`config.mk`:
```
export PLATFORM = asap7
export DESIGN_NAME = tube_scan_driver
export DESIGN_NICKNAME = d
export VERILOG_FILES = /design/src/rtl/tube_pkg.sv /design/src/rtl/tube_hex_decoder.sv /design/src/rtl/tube_scan_driver.sv
export SDC_FILE = /design/constraint.sdc
export NUM_CORES = 1
export LEC_CHECK = 0
export BUFFER_PORTS_ARGS = -buffer_cell BUFx3_ASAP7_75t_R
export CORE_UTILIZATION = 55
export CORNER = BC
export DETAILED_ROUTE_END_ITERATION = 10
export GPL_TIMING_DRIVEN = 0
export HOLD_SLACK_MARGIN = 8.0
export PLACE_DENSITY = 0.79
export SETUP_SLACK_MARGIN = 20.0
export SLEW_MARGIN = 25
export SYNTH_ARGS = -nofsm -noshare
export SYNTH_HDL_FRONTEND = slang
export SYNTH_SLANG_ARGS = --single-unit
```
`constraint.sdc`:
```
# times in ps, capacitances in fF
create_clock -name iClock -period 490 [get_ports iClock]
set_input_delay 24.5 -clock iClock [delete_from_list [all_inputs] [get_ports iClock]]
set_output_delay 24.5 -clock iClock [all_outputs]
set_load 10 [all_outputs]
```
`src/rtl/tube_pkg.sv`:
```
// Shared constants for the Minisys seven-segment tube driver:
// register offsets, reset values and the hex font.
package tube_pkg;

  typedef enum logic [1:0] {
    TUBE_OFF_VALUE = 2'd0,
    TUBE_OFF_CTRL  = 2'd1,
    TUBE_OFF_RSVD2 = 2'd2,
    TUBE_OFF_RSVD3 = 2'd3
  } tubeOffset_t;

  localparam logic [15:0] TUBE_CTRL_RESET = 16'h00FF;
  localparam logic [7:0]  TUBE_SEG_OFF    = 8'hFF;

  // Active-high {g,f,e,d,c,b,a}; entry 0 sits in the least significant slot.
  localparam logic [15:0][6:0] TUBE_FONT = {
    7'h71, 7'h79, 7'h5E, 7'h39, 7'h7C, 7'h77, 7'h6F, 7'h7F,
    7'h07, 7'h7D, 7'h6D, 7'h66, 7'h4F, 7'h5B, 7'h06, 7'h3F
  };

endpackage

```
`src/rtl/tube_hex_decoder.sv`:
```
// Combinational hex nibble to active-high seven-segment glyph.
module tube_hex_decoder
  import tube_pkg::*;
(
  input  logic [3:0] iNibble,
  output logic [6:0] oSegments
);

  always_comb begin
    oSegments = TUBE_FONT[iNibble];
  end

endmodule

```
`src/rtl/tube_scan_driver.sv`:
```
// Eight-digit multiplexed tube driver: VALUE/CTRL registers written by the
// controller strobe, prescaled digit scan, registered active-low pins.
module tube_scan_driver
  import tube_pkg::*;
#(
  parameter int unsigned SCAN_DIV     = 23000,
  parameter int unsigned BLANK_CYCLES = 64
) (
  input  logic        iClock,
  input  logic        iReset,
  input  logic        iTubeWrite,
  input  logic [1:0]  iAddressOffset,
  input  logic [31:0] iWriteData,
  output logic [7:0]  oTubeSegments,
  output logic [7:0]  oTubeSelect
);

  localparam int unsigned     PW          = $clog2(SCAN_DIV);
  localparam logic [PW-1:0]   LAST_COUNT  = PW'(SCAN_DIV - 1);
  localparam logic [PW-1:0]   BLANK_COUNT = PW'(BLANK_CYCLES);

  logic [31:0]   valueReg;
  logic [15:0]   ctrlReg;
  logic [PW-1:0] prescaler;
  logic [2:0]    digitIndex;
  logic [7:0]    enableMask;
  logic [7:0]    dpMask;
  logic [3:0]    nibble;
  logic [6:0]    glyph;
  logic          lit;

  always_comb begin
    enableMask = ctrlReg[7:0];
    dpMask     = ctrlReg[15:8];
    nibble     = valueReg[{digitIndex, 2'b00} +: 4];
    lit        = (prescaler >= BLANK_COUNT) && enableMask[digitIndex];
  end

  tube_hex_decoder uDecoder (
    .iNibble   (nibble),
    .oSegments (glyph)
  );

  always_ff @(posedge iClock or posedge iReset) begin
    if (iReset) begin
      valueReg <= '0;
      ctrlReg  <= TUBE_CTRL_RESET;
    end else if (iTubeWrite) begin
      case (tubeOffset_t'(iAddressOffset))
        TUBE_OFF_VALUE: valueReg <= iWriteData;
        TUBE_OFF_CTRL:  ctrlReg  <= iWriteData[15:0];
        default: ;
      endcase
    end
  end

  always_ff @(posedge iClock or posedge iReset) begin
    if (iReset) begin
      prescaler  <= '0;
      digitIndex <= '0;
    end else if (prescaler == LAST_COUNT) begin
      prescaler  <= '0;
      digitIndex <= digitIndex + 3'd1;
    end else begin
      prescaler <= prescaler + 1'b1;
    end
  end

  // Pins are a pure function of the pre-edge scan state and registers,
  // so a write landing on a slot change is already loaded by the first lit cycle.
  always_ff @(posedge iClock or posedge iReset) begin
    if (iReset) begin
      oTubeSelect   <= '1;
      oTubeSegments <= TUBE_SEG_OFF;
    end else if (!lit) begin
      oTubeSelect   <= '1;
      oTubeSegments <= TUBE_SEG_OFF;
    end else begin
      oTubeSelect   <= ~(8'b0000_0001 << digitIndex);
      oTubeSegments <= ~{dpMask[digitIndex], glyph};
    end
  end

endmodule
```
`asap7_excerpts/config.mk`:
```
# From asap7/config.mk (excerpt)
# A value set with ?= is a default, which the design's own settings replace.
export DONT_USE_CELLS          = *x1p*_ASAP7* *xp*_ASAP7*
export DONT_USE_CELLS          += SDF* ICG*
export IO_PLACER_H             ?= M4
export IO_PLACER_V             ?= M5
export PLACE_DENSITY ?= 0.60
export MIN_ROUTING_LAYER       ?= M2
export MIN_CLK_ROUTING_LAYER   ?= M4
export MAX_ROUTING_LAYER       ?= M7
```
`asap7_excerpts/tech.lef`:
```
# From asap7/lef/asap7_tech_1x_201209.lef (excerpt)
LAYER M1
  TYPE ROUTING ;
  DIRECTION VERTICAL ;
  PITCH 0.036 ;
  WIDTH 0.018 ;
END M1
LAYER M2
  TYPE ROUTING ;
  DIRECTION HORIZONTAL ;
  WIDTH 0.018 ;
  PITCH 0.045 0.036 ;
END M2
LAYER M3
  TYPE ROUTING ;
  DIRECTION VERTICAL ;
  PITCH 0.036 ;
  WIDTH 0.018 ;
END M3
LAYER M4
  TYPE ROUTING ;
  DIRECTION HORIZONTAL ;
  PITCH 0.048 ;
  WIDTH 0.024 ;
END M4
LAYER M5
  TYPE ROUTING ;
  DIRECTION VERTICAL ;
  PITCH 0.048 ;
  WIDTH 0.024 ;
END M5
LAYER M6
  TYPE ROUTING ;
  DIRECTION HORIZONTAL ;
  PITCH 0.064 ;
  WIDTH 0.032 ;
END M6
LAYER M7
  TYPE ROUTING ;
  DIRECTION VERTICAL ;
  PITCH 0.064 ;
  WIDTH 0.032 ;
  TYPE ROUTING ;
  DIRECTION VERTICAL ;
END M7
# From asap7/lef/asap7sc7p5t_28_R_1x_220121a.lef (excerpt)
SITE asap7sc7p5t
  CLASS CORE ;
  SIZE 0.054 BY 0.270 ;
END asap7sc7p5t
```
`asap7_excerpts/setRC.tcl`:
```
# From asap7/setRC.tcl (excerpt)
# Resistance in kohm and capacitance in fF, per um of wire. Final timing uses extracted values instead.
set_layer_rc -layer M2 -resistance 4.62311E-02 -capacitance 1.84542E-01
set_layer_rc -layer M3 -resistance 3.63251E-02 -capacitance 1.53955E-01
set_layer_rc -layer M4 -resistance 2.03083E-02 -capacitance 1.89434E-01
set_layer_rc -layer M5 -resistance 1.93005E-02 -capacitance 1.71593E-01
set_layer_rc -layer M6 -resistance 1.18619E-02 -capacitance 1.76146E-01
set_layer_rc -layer M7 -resistance 1.25311E-02 -capacitance 1.47030E-01
set_wire_rc -signal -resistance 3.23151E-02 -capacitance 1.73323E-01
set_wire_rc -clock -resistance 5.13971E-02 -capacitance 1.44549E-01
```
`asap7_excerpts/cells.lib`:
```
/* An excerpt, not the whole library; the values are those that the flow read. Cells: for some kinds
   of gate, the type with the most instances after synthesis (run 1). It also covers part of the
   worst setup path after layout (run 1). Delay tables are given for some arcs of that path. Further
   tables are examples, with their first few index points only. Units and nominal conditions, the
   same in each file, are given once. Other cells, attributes and tables are omitted. */
/* asap7/lib/NLDM/asap7sc7p5t_INVBUF_RVT_FF_nldm_220122.lib.gz */
library (asap7sc7p5t_INVBUF_RVT_FF_nldm_211120) {
  delay_model : table_lookup;
  capacitive_load_unit (1,ff);
  leakage_power_unit : "1pW";
  time_unit : "1ps";
  voltage_unit : "1V";
  nom_temperature : 0;
  nom_voltage : 0.77;
  operating_conditions (PVT_0P77V_0C) {
    process : 1;
    temperature : 0;
    voltage : 0.77;
  }
  cell (INVx1_ASAP7_75t_R) {
    area : 0.04374;
    leakage_power () {
      value : 32.6162;
    }
    pin (Y) {
      direction : output;
      function : "!A";
    }
    pin (A) {
      direction : input;
      capacitance : 0.683716;
    }
  }
}
/* asap7/lib/NLDM/asap7sc7p5t_OA_RVT_FF_nldm_211120.lib.gz */
library (asap7sc7p5t_OA_RVT_FF_nldm_211120) {
  power_lut_template (power_template_7x7_x1) {
    variable_1 : input_transition_time;
    variable_2 : total_output_net_capacitance;
  }
  cell (OA21x2_ASAP7_75t_R) {
    area : 0.10206;
    leakage_power () {
      value : 118.393;
    }
    pin (Y) {
      direction : output;
      function : "(A1 * B) + (A2 * B)";
      internal_power () {
        related_pin : "B";
        when : "(!A1 * A2)";
        rise_power (power_template_7x7_x1) {
          index_1 ("5, 10");
          index_2 ("1.44, 2.88");
          values ( \
            "0.2211, 0.231332", \
            "0.215092, 0.224645" \
          );
        }
      }
    }
    pin (A1) {
      direction : input;
      capacitance : 0.618357;
    }
    pin (A2) {
      direction : input;
      capacitance : 0.64849;
    }
    pin (B) {
      direction : input;
      capacitance : 0.636321;
    }
  }
}
/* asap7/lib/NLDM/asap7sc7p5t_SIMPLE_RVT_FF_nldm_211120.lib.gz */
library (asap7sc7p5t_SIMPLE_RVT_FF_nldm_250407) {
  lu_table_template (delay_template_7x7) {
    variable_1 : input_net_transition;
    variable_2 : total_output_net_capacitance;
  }
  cell (AND2x2_ASAP7_75t_R) {
    area : 0.08748;
    cell_leakage_power : 91.3895;
    leakage_power () {
      value : 91.3895;
    }
    pin (Y) {
      direction : output;
      function : "(A * B)";
    }
    pin (A) {
      direction : input;
      capacitance : 0.565527;
    }
    pin (B) {
      direction : input;
      capacitance : 0.577011;
    }
  }
  cell (AND2x4_ASAP7_75t_R) {
    area : 0.1458;
    pin (Y) {
      direction : output;
      function : "(A * B)";
      timing () {
        related_pin : "B";
        timing_sense : positive_unate;
        timing_type : combinational;
        cell_rise (delay_template_7x7) {
          index_1 ("5, 10, 20, 40, 80, 160, 320");
          index_2 ("2.88, 5.76, 11.52, 23.04, 46.08, 92.16, 184.32");
          values ( \
            "14.0492, 16.5452, 20.8609, 28.7808, 44.1583, 74.7182, 135.736", \
            "15.5063, 17.9984, 22.314, 30.2444, 45.6274, 76.1916, 137.231", \
            "18.0845, 20.5913, 24.9055, 32.8447, 48.2361, 78.8027, 139.829", \
            "21.4356, 23.9774, 28.3677, 36.4382, 51.8432, 82.4045, 143.436", \
            "25.8018, 28.368, 32.7724, 40.7737, 56.2754, 86.9663, 148", \
            "31.0228, 33.8, 38.2879, 46.2863, 61.7711, 92.3017, 153.415", \
            "36.722, 39.8837, 44.7788, 52.8986, 68.2832, 98.8478, 159.849" \
          );
        }
      }
    }
    pin (A) {
      direction : input;
      capacitance : 1.12829;
    }
    pin (B) {
      direction : input;
      capacitance : 1.0873;
    }
  }
  cell (NAND2x1_ASAP7_75t_R) {
    area : 0.08748;
    cell_leakage_power : 73.0228;
    leakage_power () {
      value : 73.0228;
    }
    pin (Y) {
      direction : output;
      function : "(!A) + (!B)";
    }
    pin (A) {
      direction : input;
      capacitance : 1.07898;
    }
    pin (B) {
      direction : input;
      capacitance : 1.08055;
    }
  }
  cell (OR4x1_ASAP7_75t_R) {
    area : 0.10206;
    pin (Y) {
      direction : output;
      function : "(A) + (B) + (C) + (D)";
      timing () {
        related_pin : "A";
        timing_sense : positive_unate;
        timing_type : combinational;
        cell_fall (delay_template_7x7) {
          index_1 ("5, 10, 20, 40, 80, 160, 320");
          index_2 ("0.72, 1.44, 2.88, 5.76, 11.52, 23.04, 46.08");
          values ( \
            "21.6998, 24.5747, 29.284, 37.2037, 51.3206, 78.2612, 131.569", \
            "22.7491, 25.6279, 30.3266, 38.2458, 52.3677, 79.3021, 132.608", \
            "25.4538, 28.3186, 33.0125, 40.9382, 55.0602, 81.9959, 135.314", \
            "30.3312, 33.297, 38.0753, 46.0905, 60.2347, 87.1943, 140.498", \
            "37.6556, 40.5978, 45.3613, 53.4889, 67.9403, 95.1434, 148.431", \
            "48.9856, 52.0806, 56.9736, 65.1252, 79.5009, 106.748, 160.398", \
            "67.2928, 70.6477, 75.931, 84.2752, 98.6505, 125.812, 179.486" \
          );
        }
      }
    }
    pin (A) {
      direction : input;
      capacitance : 0.65693;
    }
    pin (B) {
      direction : input;
      capacitance : 0.613645;
    }
    pin (C) {
      direction : input;
      capacitance : 0.612334;
    }
    pin (D) {
      direction : input;
      capacitance : 0.630443;
    }
  }
}
/* asap7/lib/NLDM/asap7sc7p5t_SEQ_RVT_FF_nldm_220123.lib */
library (asap7sc7p5t_SEQ_RVT_FF_nldm_220123) {
  lu_table_template (delay_template_7x7) {
    variable_1 : input_net_transition;
    variable_2 : total_output_net_capacitance;
  }
  power_lut_template (passive_power_template_7x1) {
    variable_1 : input_transition_time;
  }
  cell (DFFASRHQNx1_ASAP7_75t_R) {
    area : 0.37908;
    leakage_power () {
      value : 190.671;
    }
    pin (QN) {
      direction : output;
      function : "IQN";
      timing () {
        related_pin : "CLK";
        timing_sense : non_unate;
        timing_type : rising_edge;
        cell_fall (delay_template_7x7) {
          index_1 ("5, 10, 20, 40, 80, 160, 320");
          index_2 ("0.72, 1.44, 2.88, 5.76, 11.52, 23.04, 46.08");
          values ( \
            "36.5224, 40.4407, 46.7566, 56.3899, 71.9257, 99.6584, 153.253", \
            "38.0546, 41.9779, 48.2945, 57.9249, 73.4601, 101.169, 154.744", \
            "40.8568, 44.7739, 51.0991, 60.73, 76.2625, 103.966, 157.508", \
            "45.0069, 48.9207, 55.2367, 64.8754, 80.4174, 108.155, 161.747", \
            "50.5199, 54.4289, 60.7485, 70.3828, 85.9414, 113.695, 167.257", \
            "57.7569, 61.6462, 67.9493, 77.5765, 93.1119, 120.851, 174.49", \
            "66.8251, 70.6945, 76.9778, 86.5942, 102.135, 129.85, 183.41" \
          );
        }
      }
    }
    pin (CLK) {
      direction : input;
      capacitance : 0.503152;
      internal_power () {
        when : "(!D * !RESETN * !SETN * !QN)";
        rise_power (passive_power_template_7x1) {
          index_1 ("5, 10");
          values ( \
            "0.3345, 0.32966" \
          );
        }
      }
    }
    pin (D) {
      direction : input;
      capacitance : 0.623429;
    }
    pin (RESETN) {
      direction : input;
      capacitance : 0.802909;
    }
    pin (SETN) {
      direction : input;
      capacitance : 1.16446;
    }
    ff (IQN,IQNN) {
      clear : "!SETN";
      clocked_on : "CLK";
      next_state : "!D";
      preset : "!RESETN";
    }
  }
}
```
After elaboration in Yosys (flattened, before gate mapping)
Memory sizes are Yosys's and may differ from the RTL's.
Index checks and enable logic that the tools add are counted.
- $add $sub $neg: 2
- $lt $le $gt $ge: 3
- equal/unequal tests: 2
- shift-type cells: 2
- mux-type cells: 8
- bitwise logic cells: 2
- reductions and logical operators: 4
- operator list (kind ; number):
    32-bit by 6-bit indexed part select with 4-bit output ; 1
    8-bit 2-to-1 mux ; 2
    8-bit NOT ; 2
    15-bit by 1-bit adder with 15-bit output, second input constant ; 1
    15-bit == test, second input constant ; 1
    15-bit by 7-bit >= comparator with 1-bit output, second input constant ; 1
    15-bit 2-to-1 mux ; 1
    1-bit by 3-bit << shifter with 8-bit output, first input constant ; 1
    7-bit 2-to-1 mux ; 1
    1-bit binary-select mux with 3-bit select ; 2
    4-bit by 5-bit < comparator with 1-bit output, second input constant ; 1
    3-bit by 4-bit < comparator with 1-bit output, second input constant ; 1
    2-bit AND reduction ; 2
    3-bit by 1-bit adder with 3-bit output, second input constant ; 1
    2-bit by 1-bit == test with 1-bit output, second input constant ; 1
    2-bit logical NOT ; 1
    1-bit 2-to-1 mux ; 2
    1-bit logical AND ; 1
- register bits: 82
- ROM bits: 112
- input bits: 37
- output and inout port bits: 16
- logic and storage cells: 30
- memories: 1
- memory list (memory ; words ; width ; rd ports ; clocked after memory_dff ; wr ports ; line ; RTL):
    (name not given) ; 16 ; 7 ; 1 ; 0 ; 0 ; tube_hex_decoder.sv:10 ; oSegments = TUBE_FONT[iNibble];

Longest topological paths before layout
Gate-level depths: netlist (run 1).
- word-level depth: 5
- depth in mapped cells: 9
- mapped depth without buffers: 7

By module
A second synthesis (run 1) with hierarchy kept.
- cell total of the unflattened synthesis: 378
- area, all modules: 59.151 um^2
- by module, submodules not included (module ; times used ; cells each ; area each (um^2) ; seq. area each (um^2)):
    tube_scan_driver ; 1 ; 346 ; 55.725 ; 31.085
    tube_hex_decoder ; 1 ; 32 ; 3.426 ; 0.000

Worst setup path after synthesis (run 1)
Ideal clock, no wire load.
- path kind: flip-flop to flip-flop
- from: register prescaler[0]
- to: register prescaler[14]
- setup time: 14.6 ps
- data arrival time: 254.0 ps
- path slack: 221.4 ps
- stages on the path, launching flop included: 8
- buffers on the path: 0
- path through: DFFASRHQNx1 > OR4x1 > OR4x1 > OR3x1 > OR3x1 > OR4x1 > XOR2x2 > AND2x4
- word-level cells in the longest chain between the ends: 2
- ends and longest elaborated chain (what ; line ; RTL):
    start, declared ; tube_scan_driver.sv:24 ; logic [PW-1:0] prescaler;
    start signal, assigned ; tube_scan_driver.sv:65 ; prescaler <= prescaler + 1'b1;
    15-bit by 1-bit adder with 15-bit output / 15-bit == test (equally long branches) ; tube_scan_driver.sv:65, tube_scan_driver.sv:61 ;
    15-bit 2-to-1 mux (*) ; tube_scan_driver.sv:61 ; end else if (prescaler == LAST_COUNT) begin
Mark *: on every way between the ends. The rest lies on a longest branch, timed or not.
A chain may end at the register's enable or synchronous reset.

Worst setup path in the final report (run 1)
Ends and elaborated chain as after synthesis.

Cells and area after synthesis (run 1), for the excerpt's cell types
- cells by type (cell type ; number ; area of all instances (um^2)):
    DFFASRHQNx1 ; 82 ; 31.085
    NAND2x1 ; 58 ; 5.074
    OA21x2 ; 51 ; 5.205
    INVx1 ; 30 ; 1.312
    AND2x2 ; 27 ; 2.362
    OR4x1 ; 8 ; 0.816
    AND2x4 ; 1 ; 0.146
    types not in the excerpt (22) ; 128 ; 13.078
    all cells ; 385 ; 59.078

Worst setup path after layout (run 1), arc by arc
With extracted wires. A load is pins plus wire; the timer also models wire resistance, so a delay can differ from the table's value at that load.
- path kind: flip-flop to flip-flop
- launch clock arrival: 46.8 ps
- arc by arc (cell type ; pins ; edges ; wire delay to the input (ps) ; slew at the input (ps) ; fanout ; load capacitance (fF) ; arc delay (ps) ; output arrival (ps)):
    DFFASRHQNx1 ; CLK to QN ; rise to fall ; 0.0 ; 27.0 ; 5 ; 4.77 ; 58.6 ; 105.4
    OR4x1 ; A to Y ; fall to fall ; 0.5 ; 38.2 ; 4 ; 3.19 ; 38.3 ; 144.2
    OR4x1 ; D to Y ; fall to fall ; 0.3 ; 23.4 ; 4 ; 3.95 ; 38.5 ; 183.0
    OR3x1 ; C to Y ; fall to fall ; 0.4 ; 27.4 ; 4 ; 4.25 ; 33.2 ; 216.6
    OR3x1 ; C to Y ; fall to fall ; 0.8 ; 27.8 ; 5 ; 4.57 ; 34.3 ; 251.8
    OR4x1 ; D to Y ; fall to fall ; 0.4 ; 29.0 ; 1 ; 1.17 ; 30.6 ; 282.8
    XOR2x2 ; B to Y ; fall to rise ; 0.1 ; 12.8 ; 1 ; 1.37 ; 26.0 ; 308.9
    AND2x4 ; B to Y ; rise to rise ; 0.1 ; 8.8 ; 1 ; 0.79 ; 13.3 ; 322.4
- data arrival time: 322.5 ps
- required time: 525.0 ps
- path slack: 202.6 ps

==> flow_summary.yaml, run 1 <==
detailed_routing:
  drt-initial-drc-count: 105
  wl_mm: 1.15
  drt_first_pass_iters: 4
  detail_route.wl_per_cell_um: 1.70
  postRouteAntennaNets: 0
  viasPerCell: 6.30
  vias_post_dr: 4284
  drc: 0
clock_network:
  max-clock-path-buffers: 2
  cts_root_buf: "BUFx2"
  tritoncts: "done"
  worstSkewPairLatency_ps: 48
  cts_sinks: 82
  post-cts-setup-buffers: 0
  cts_max_level: 3
  clk_pin_slew_worst_paths_ps: 30
  cts_buf_count: 9
global_routing:
  largest_net_degree_at_the_start_of_global_routing: 46
  grt_overflow_total: 0
  wire_length_of_the_first_global_routing_pass_mm: 1.89
  grt_pass1_vias: 4083
  grtUsageTotal_pct: 9.62
logic_synthesis:
  post_synth.cell_area_avg_um2: 0.153
  netlist_area_um2: 59.1
  synth_cell_types: 29
  syn_inst: 385
  synth-seq-area-share_pct: 52.6
  ys.warnings.count: 1
  synth-main-ff-cell: "DFFASRHQNx1"
  asyncSetResetFlopFracSynth_pct: 100
  ys_ff_latch: 82
power:
  cellPowerDensity_nw_per_um2: 7070
  peak_vdd_ir_v: 0.00219
  total_leakage_power_nw: 40.6
die:
  core.rowCount: 38
  chipHeight_um: 12.4
  die_width_um: 12.4
  ios: 53
  fp.coreArea_um2: 106
  initial_core_util_pct: 55.8
  fp.dieArea_um2: 153
place:
  gp_congestion: 0.540
  port_buffers: 52
  placedCellCount: 595
  hpwlAfterDp_um: 818
timing:
  maxSlewViolCount: 0
  timing_hold_violations_final: 0
  totalNegativeSetupSlack_ps: 0
  timing_worst_slew_pin_value_ps: 109
  finalCriticalPeriod_ps: 287
  fmax_mhz: 3480
  layout_worst_path_cycle_share_pct: 58.7
  clock-skew-final_ps: 4.67
  worst_slew_margin_rel_pct: 65.9
  rsz0062_at_grt: "no"
  setup_violations: 0
finish:
  layout_common_cells: "BUFx2 (99), DFFASRHQNx1 (82), TIEHIx1 (82)"
  diode_insertion_count_for_antenna_repair: 0
  finish.cell_count_without_fillers: 680
  layout.cells.most_common: "BUFx2"
  flow.area_growth_from_synthesis_pct: 29.1
  layout-drive-gt1-share_pct: 42.2
  final_net_count: 636
setup_path:
  setup.worst_path.start_class: "flip-flop"
  timing_worst_setup_path_type: "reg -> reg"
  critical_path_peak_fanout: 5
  critical-path-top-cell-by-count: "OR4x1"
  reg2reg_setup_slack_ps: 203
  worst-endpoint-required_ps: 525
  worstPathCellList: "OR4x1 -> OR4x1 -> OR3x1 -> OR3x1 -> OR4x1 -> XOR2x2 -> AND2x4"
  worst_path_largest_cell_delay_ps: 59
  timing.critical_path.arrival_ps: 322
  setup.worst_path.end_class: "flip-flop"
  cpMaxStageDelayCell: "DFFASRHQNx1"
min_path:
  worst_hold_path_type: "in -> reg"
run:
  drv.max_cap_violation_count: 0
status:
  outcome: "finished, final reports clean"
## per-stage QoR
stage | hold slack, ps | util, % | power (W) | area, um^2 | setup slack, ps
after global routing | 8.24 | 72.1 | 0.000553 | 76.3 | 198
after global placement | 39.9 | 65.6 | 0.000382 | 69.4 | 162
after floorplan | 29.4 | - | 0.000363 | 62.6 | 221
final | 10.6 | 72.1 | 0.000539 | 76.3 | 203
after detailed placement | 40.0 | 65.9 | 0.000384 | 69.7 | 209
after CTS | 8.87 | 71.9 | 0.000537 | 76.1 | 204
## sequential cells by signal, indices dropped and copies added (netlist names)
register and count:
prescaler 15, ctrlReg 16, oTubeSegments 8, valueReg 32, digitIndex 3, oTubeSelect 8
## worst max-delay path, delay by kind of cell, from the launching register on
kind                      cells  cell delay (ps)
xor gates and xnor gates      1               26
DFF                           1               59
and+or+nand+nor               6              188
## metal layers
layer	part of all wire (%)	track usage (%)	vias up	wire length, um
M4	9.0	2.55	46	104
M1	-	-	1641	-
M5	3.7	3.02	0	43
M7	0	0	-	0
M3	54	20.9	276	619
M6	0	0	0	0
M2	33	20.6	2321	385
## where the power goes
group / internal [W] / switching, W
Clock: 0.0000611 / 0.0000861
Sequential: 0.000238 / 0.0000198
Combinational: 0.0000758 / 0.0000579
Total: 0.000375 / 0.000164
## repair_timing
item / in CTS / in global routing
resized for setup: 0 / 0
setup endpoints to repair: 0 / 0
hold buffers: 66 / 3
hold endpoints to repair: 76 / 4
## Yosys cell counts, types with 2 or more instances
cell	number	area share, %
AND4x1	6	1.0
OR2x2	4	0.59
OA211x2	3	0.59
XOR2x2	6	1.6
AND2x2	27	4.0
BUFx2	19	2.3
NAND2x1	58	8.6
OR3x1	17	2.5
OAI21x1	7	1.4
OR4x1	8	1.4
DFFASRHQNx1	82	53
INVx1	30	2.2
AOI221x1	2	0.69
AND3x1	12	1.8
NOR2x1	9	1.3
AO21x1	20	3.0
XNOR2x2	4	1.1
AO22x1	4	0.89
AO221x1	6	1.5
AO32x1	2	0.39
OA21x2	51	8.8
## final cells by class
cell class	instances	area [um^2]
clock buffer	13	1.27
buffer	20	1.47
clock inverter	3	0.248
tap	76	2.22
sequential	82	31.1
tie	82	3.59
inverter	30	1.34
fill	511	29.5
multi-input combinational	252	25.2
timing repair buffer	122	9.90
## path summary, 6_finish.rpt
path | start | end | cells past startpoint
hold / removal | iWriteData[18] | valueReg[18]$_DFFE_PP0P_ | 4
min in group asynchronous | iReset | valueReg[23]$_DFFE_PP0P_ | 4
max in group asynchronous | iReset | ctrlReg[0]$_DFFE_PP1P_ | 5
setup / recovery | prescaler[0]$_DFF_PP0_ | prescaler[14]$_DFF_PP0_ | 7
hold reg to reg | prescaler[0]$_DFF_PP0_ | prescaler[0]$_DFF_PP0_ | 0
setup reg to reg | prescaler[0]$_DFF_PP0_ | prescaler[14]$_DFF_PP0_ | 7
## cell families (layout without fill, tap and decap cells)
kind of cell / Yosys count / in the layout / share of synthesized area, %
simple gates: 144 / 144 / 21.9
compound gates: 98 / 98 / 17.9
flops: 82 / 82 / 52.6
buf+inv: 50 / 188 / 4.71
xor+xnor: 10 / 10 / 2.71
other cells: 1 / 82 / 0.0740
Power figures use the tool's default switching activity.
==> run 2: changes to the inputs <==
--- a/config.mk
+++ b/config.mk
@@ -6,12 +6,12 @@
 export NUM_CORES = 1
 export LEC_CHECK = 0
 export BUFFER_PORTS_ARGS = -buffer_cell BUFx3_ASAP7_75t_R
-export CORE_UTILIZATION = 55
+export CORE_UTILIZATION = 53
 export CORNER = BC
 export DETAILED_ROUTE_END_ITERATION = 10
 export GPL_TIMING_DRIVEN = 0
 export HOLD_SLACK_MARGIN = 8.0
-export PLACE_DENSITY = 0.79
+export PLACE_DENSITY = 0.8
 export SETUP_SLACK_MARGIN = 20.0
 export SLEW_MARGIN = 25
 export SYNTH_ARGS = -nofsm -noshare
==> constraint.sdc (replaced) <==
# times in ps, capacitances in fF
create_clock -name iClock -period 240 [get_ports iClock]
set_input_delay 12 -clock iClock [delete_from_list [all_inputs] [get_ports iClock]]
set_output_delay 12 -clock iClock [all_outputs]
set_load 10 [all_outputs]
==> run 2 against run 1 <==
Effect of this change:
- final cell count increased by 15%
- the run now ends with setup timing unresolved
- highest routed layer unchanged
- routed wire length rose by 21%
- combinational power grew to 2.7 times the previous value
- via count grew 15%
- clock power up 85%
- die area is 3.1% higher
- global-route usage grew 0.95 points
- count of clock-buffer cells in the layout is 4 lower
- sequential share of layout area fell by 4.8 points
- sequential power rose by 110%
- critical endpoint unchanged
==> flow_summary.yaml, run 2 (synthesis results as in run 1) <==
detailed_routing:
  detail_route.wl_per_cell_um: 1.78
  viasPerCell: 6.25
  wl_mm: 1.40
  drt-initial-drc-count: 69
  vias_post_dr: 4908
  drt_first_pass_iters: 4
  drc: 0
  postRouteAntennaNets: 0
global_routing:
  largest_net_degree_at_the_start_of_global_routing: 83
  grtUsageTotal_pct: 10.6
  grt_pass1_vias: 4730
  wire_length_of_the_first_global_routing_pass_mm: 2.21
  grt_overflow_total: 0
setup_path:
  setup.worst_path.start_class: "flip-flop"
  timing.critical_path.arrival_ps: 285
  critical_path_peak_fanout: 5
  worst-endpoint-required_ps: 277
  setup.worst_path.end_class: "flip-flop"
  timing_worst_setup_path_type: "reg -> reg"
  r2r_start: "prescaler[0]$_DFF_PP0_"
  reg2reg_setup_slack_ps: -8
  critical_r2r_capture: "prescaler[14]$_DFF_PP0_"
  ff2ff_path_depth: 7
timing:
  finalWorstSetupSlack_ps: -7.94
  finalCriticalPeriod_ps: 248
  timing_hold_violations_final: 0
  layout_worst_path_cycle_share_pct: 103
  timing_worst_slew_pin_value_ps: 69.5
  maxSlewViolCount: 0
  clock-skew-final_ps: 6.15
  fmax_mhz: 4030
  worst_slew_margin_rel_pct: 78.3
  setup_violations: 4
  rsz0062_at_grt: "yes"
power:
  total_leakage_power_nw: 51.5
  peak_vdd_ir_v: 0.00454
  cellPowerDensity_nw_per_um2: 13500
  power_w: 0.00117
place:
  hpwlAfterDp_um: 804
  gp_congestion: 0.558
  port_buffers: 52
clock_network:
  worstSkewPairLatency_ps: 52
  cts_root_buf: "BUFx2"
  cts_sinks: 82
  cts_max_level: 3
  max-clock-path-buffers: 2
  cts_buf_count: 9
  clk_pin_slew_worst_paths_ps: 32
  tritoncts: "done"
die:
  fp.dieArea_um2: 158
  ios: 53
  die_width_um: 12.6
  initial_core_util_pct: 54.7
  fp.coreArea_um2: 108
  core.rowCount: 38
  chipHeight_um: 12.6
finish:
  diode_insertion_count_for_antenna_repair: 0
  layout.cells.most_common: "BUFx2"
  layout_common_cells: "BUFx2 (167), DFFASRHQNx1 (82), TIEHIx1 (82)"
  biggestRegsByFlops: "valueReg x32, ctrlReg x16, prescaler x15"
  finalCoreUtilization_pct: 80.0
  final_net_count: 741
  flow.area_growth_from_synthesis_pct: 46.3
  largest_reg_flops: 32
  largest_register: "valueReg"
  fillerInstances: 434
  layout-drive-gt1-share_pct: 53.2
min_path:
  timing.hold.worst.start: "iWriteData[9]"
  holdPathEnd: "valueReg[9]$_DFFE_PP0P_"
  hold-path-cell-count: 5
  worst_hold_path_type: "in -> reg"
status:
  outcome: "complete, but fails checks"
  violations: "setup timing"
run:
  drv.max_cap_violation_count: 0
[run 2: layout make-up]
type                    instances  area [um^2]  share of cell area [%]
well taps                      76         2.22                    2.56
clock inverters                 7        0.627                   0.725
clock buffers                   9        0.656                   0.759
repair buffers                227         18.9                    21.8
plain buffers                  20         1.75                    2.02
multi-input cells             252         26.3                    30.4
flip-flops and latches         82         31.1                    36.0
tie cells                      82         3.59                    4.15
inverters                      30         1.36                    1.57
[run 2: worst max-delay path: stages (launching register included)]
cell and delay, ps:
DFFASRHQNx1 57, OR4x1 34, OR4x1 28, OR3x2 26
OR3x2 26, OR4x1 25, XOR2x2 25, AND2x4 13
[run 2: report_power, final]
group,internal (W),switching [W],leakage (nW)
clock network,0.0000726,0.000200,0.864
registers,0.000486,0.0000425,9.93
logic,0.000221,0.000146,40.8
total,0.000780,0.000389,51.5
[run 2: through the flow]
stage | cell area (um^2) | hold slack (ps) | worst slack, ps | instances | TNS (ps)
6_report | 86.4 | 9.98 | -7.94 | 785 | -18.1
5_1_grt | 86.4 | 7.98 | -12.0 | 785 | -45.9
4_1_cts | 83.6 | 7.37 | -9.83 | 760 | -19.5
3_5_place_dp | 70.1 | 27.6 | -36.6 | 594 | -92.6
3_3_place_gp | 70.1 | 27.5 | -34.1 | 594 | -74.1
2_1_floorplan | 63.4 | 16.9 | -24.7 | 466 | -33.7
[run 2: how the worst max path moves through the flow]
stage	to	depth (start not counted)	startpoint	slack, ps
final	prescaler[14]$_DFF_PP0_	7	prescaler[0]$_DFF_PP0_	-8
after global routing	prescaler[14]$_DFF_PP0_	7	prescaler[0]$_DFF_PP0_	-12
after CTS	prescaler[14]$_DFF_PP0_	7	prescaler[0]$_DFF_PP0_	-10
after detailed placement	prescaler[14]$_DFF_PP0_	7	prescaler[0]$_DFF_PP0_	-37
after global placement	prescaler[14]$_DFF_PP0_	7	prescaler[0]$_DFF_PP0_	-34
after floorplan	prescaler[14]$_DFF_PP0_	7	prescaler[0]$_DFF_PP0_	-25
[run 2: layer usage]
layer  vias up  global-route usage [%]  wire, um  part of all wire [%]
M7           -                       0         0                     0
M1        1851                       -         -                     -
M2        2646                    21.8       438                    31
M5           0                    3.41        50                   3.6
M4          55                    2.71       135                   9.7
M3         356                    23.5       772                    55
M6           0                       0         0                     0
[run 2: timing repair]
item / in CTS / in global routing
setup buffers: 22 / 6
endpoints found under the hold margin: 80 / 51
hold buffers: 127 / 17
setup endpoints to repair: 14 / 14
pin swaps: 19 / 11
gates cloned: 1 / 0
resized for setup: 16 / 11
==> run 3: changes to the inputs <==
--- a/config.mk
+++ b/config.mk
@@ -11,7 +11,8 @@
 export DETAILED_ROUTE_END_ITERATION = 10
 export GPL_TIMING_DRIVEN = 0
 export HOLD_SLACK_MARGIN = 8.0
-export PLACE_DENSITY = 0.8
+export PLACE_DENSITY_LB_ADDON = 0.3
+export RECOVER_POWER = 100
 export SETUP_SLACK_MARGIN = 20.0
 export SLEW_MARGIN = 25
 export SYNTH_ARGS = -nofsm -noshare
==> run 3 against run 2 <==
Effect of this change:
- the run ends with slew limit, setup timing unresolved
- non-clock buffer count fell by 19
- sequential power about the same
- clock power increased by 22%
- worst hold slack better by 0.52 ps
- first-iteration DRC count grew 84%
- power up 3.6%
- final cell count is 2.4% lower
- routed wire length shrank 5.2%
- maximum frequency is 2.9% higher
- sequential share of layout area up 0.77 points
- global-route usage fell by 0.29 points
- critical endpoint is now oTubeSegments[3]$_DFF_PP1_
==> flow_summary.yaml, run 3 (synthesis results as in run 1) <==
status:
  outcome: "complete, but fails checks"
  violations: "slew limit, setup timing"
power:
  total_leakage_power_nw: 49.8
  cellPowerDensity_nw_per_um2: 14300
  peak_vdd_ir_v: 0.00576
setup_path:
  setup.worst_path.start_class: "flip-flop"
  timing_worst_setup_path_type: "reg -> reg"
  reg2reg_setup_slack_ps: -0.9
  ff2ff_path_depth: 10
  timing.critical_path.arrival_ps: 285
  critical_r2r_capture: "oTubeSegments[3]$_DFF_PP1_"
  crit_path_end: "oTubeSegments[3]$_DFF_PP1_"
  r2r_start: "digitIndex[1]$_DFFE_PP0P_"
  critical_path_peak_fanout: 7
  worst-endpoint-required_ps: 284
  startpoint: "digitIndex[1]$_DFFE_PP0P_"
  setup.worst_path.end_class: "flip-flop"
clock_network:
  max-clock-path-buffers: 2
  cts_max_level: 3
  cts_buf_count: 9
  cts_root_buf: "BUFx2"
  cts_sinks: 82
  tritoncts: "done"
  clk_pin_slew_worst_paths_ps: 28
  worstSkewPairLatency_ps: 49
timing:
  worst_slew_margin_rel_pct: -13.5
  timing_worst_slew_pin_value_ps: 363
  finalCriticalPeriod_ps: 241
  setup_violations: 1
  totalNegativeSetupSlack_ps: -0.934
  fmax_mhz: 4150
  layout_worst_path_cycle_share_pct: 100
  rsz0062_at_grt: "yes"
  hold_slack_ps: 10.5
  timing_hold_violations_final: 0
  maxSlewViolCount: 60
  finalWorstSetupSlack_ps: -0.934
  clock-skew-final_ps: 4.90
finish:
  layout-drive-gt1-share_pct: 51.9
  layout.cells.most_common: "BUFx2"
  layout_common_cells: "BUFx2 (172), DFFASRHQNx1 (82), TIEHIx1 (82)"
  flow.area_growth_from_synthesis_pct: 43.2
  biggestRegsByFlops: "valueReg x32, ctrlReg x16, prescaler x15"
  final_net_count: 722
  diode_insertion_count_for_antenna_repair: 0
  largest_reg_flops: 32
  largest_register: "valueReg"
  fillerInstances: 474
place:
  port_buffers: 52
  hpwlAfterDp_um: 805
  gp_congestion: 0.529
die:
  chipHeight_um: 12.6
  initial_core_util_pct: 54.7
  fp.dieArea_um2: 158
  die_width_um: 12.6
  core.rowCount: 38
  fp.coreArea_um2: 108
  ios: 53
global_routing:
  grt_overflow_total: 0
  largest_net_degree_at_the_start_of_global_routing: 83
  wire_length_of_the_first_global_routing_pass_mm: 2.14
  grtUsageTotal_pct: 10.3
  grt_pass1_vias: 4591
detailed_routing:
  m3WireLength_um: 734
  viasPerCell: 6.29
  detail_route.wl_per_cell_um: 1.73
  drt-m2-wl_um: 419
  vias_post_dr: 4816
  postRouteAntennaNets: 0
  drc: 0
  wire_length_on_m4_um: 125
  drt-initial-drc-count: 127
  wl_mm: 1.32
  drt_first_pass_iters: 3
run:
  drv.max_cap_violation_count: 0
min_path:
  timing.hold.worst.start: "iWriteData[20]"
  worst_hold_path_type: "in -> reg"
[run 3: layout make-up]
| class | instances | area (um^2) | area share, % |
|---|---|---|---|
| Clock buffer | 14 | 1.50 | 1.77 |
| Multi-Input combinational cell | 252 | 26.2 | 31.0 |
| Tie cell | 82 | 3.59 | 4.24 |
| Buffer | 20 | 1.88 | 2.22 |
| Tap cell | 76 | 2.22 | 2.62 |
| Inverter | 30 | 1.36 | 1.60 |
| Timing Repair Buffer | 208 | 16.6 | 19.6 |
| Clock inverter | 2 | 0.190 | 0.224 |
| Sequential cell | 82 | 31.1 | 36.7 |
[run 3: repair_timing]
action                                 in CTS  in global routing
gates cloned                                2                  1
pin swaps                                  13                 11
resized for setup                          21                  7
endpoints found under the hold margin      54                 10
setup buffers                              25                  6
hold buffers                              113                  9
setup endpoints to repair                  14                 14
[run 3: stage by stage]
stage          instances  cell area (um^2)  setup WS, ps  util, %  power, W
2_1_floorplan        466              63.4         -24.7        -  0.000748
3_3_place_gp         594              70.1         -33.6     64.9  0.000786
3_5_place_dp         594              70.1         -36.5     64.9  0.000790
4_1_cts              750              83.5        -0.135     77.3   0.00119
5_1_grt              766              84.6         -7.88     78.3   0.00124
6_report             766              84.6        -0.934     78.3   0.00121
[run 3: per-layer routing]
metal	vias up	track usage (%)	part of all wire (%)
M1	1813	-	-
M2	2601	22.0	32
M3	351	22.5	55
M4	51	2.12	9.4
M5	0	3.54	3.3
M6	0	0	0
M7	-	0	0
[run 3: worst min path at each step]
stage	end	slack, ps	depth (start not counted)
floorplan	ctrlReg[12]$_DFFE_PP0P_	17	1
global placement	valueReg[30]$_DFFE_PP0P_	28	2
CTS	ctrlReg[13]$_DFFE_PP0P_	8	5
finish	valueReg[20]$_DFFE_PP0P_	11	5
detailed placement	valueReg[28]$_DFFE_PP0P_	28	2
global route	valueReg[17]$_DFFE_PP0P_	8	5
[run 3: where the power goes]
part	leakage, nW	switching (W)	internal [W]
Sequential	9.93	0.0000416	0.000488
Clock	1.31	0.000179	0.000152
Combinational	38.6	0.000141	0.000210
Total	49.8	0.000362	0.000849
[run 3: critical path: stages (launching register included)]
cell	delay, ps
DFFASRHQNx1	46
BUFx6f	19
BUFx12f	15
AND2x4	14
AO21x1	16
AO22x2	20
AOI221x1	20
BUFx5	28
NOR2x2	8
AO32x1	22
OR4x1	24
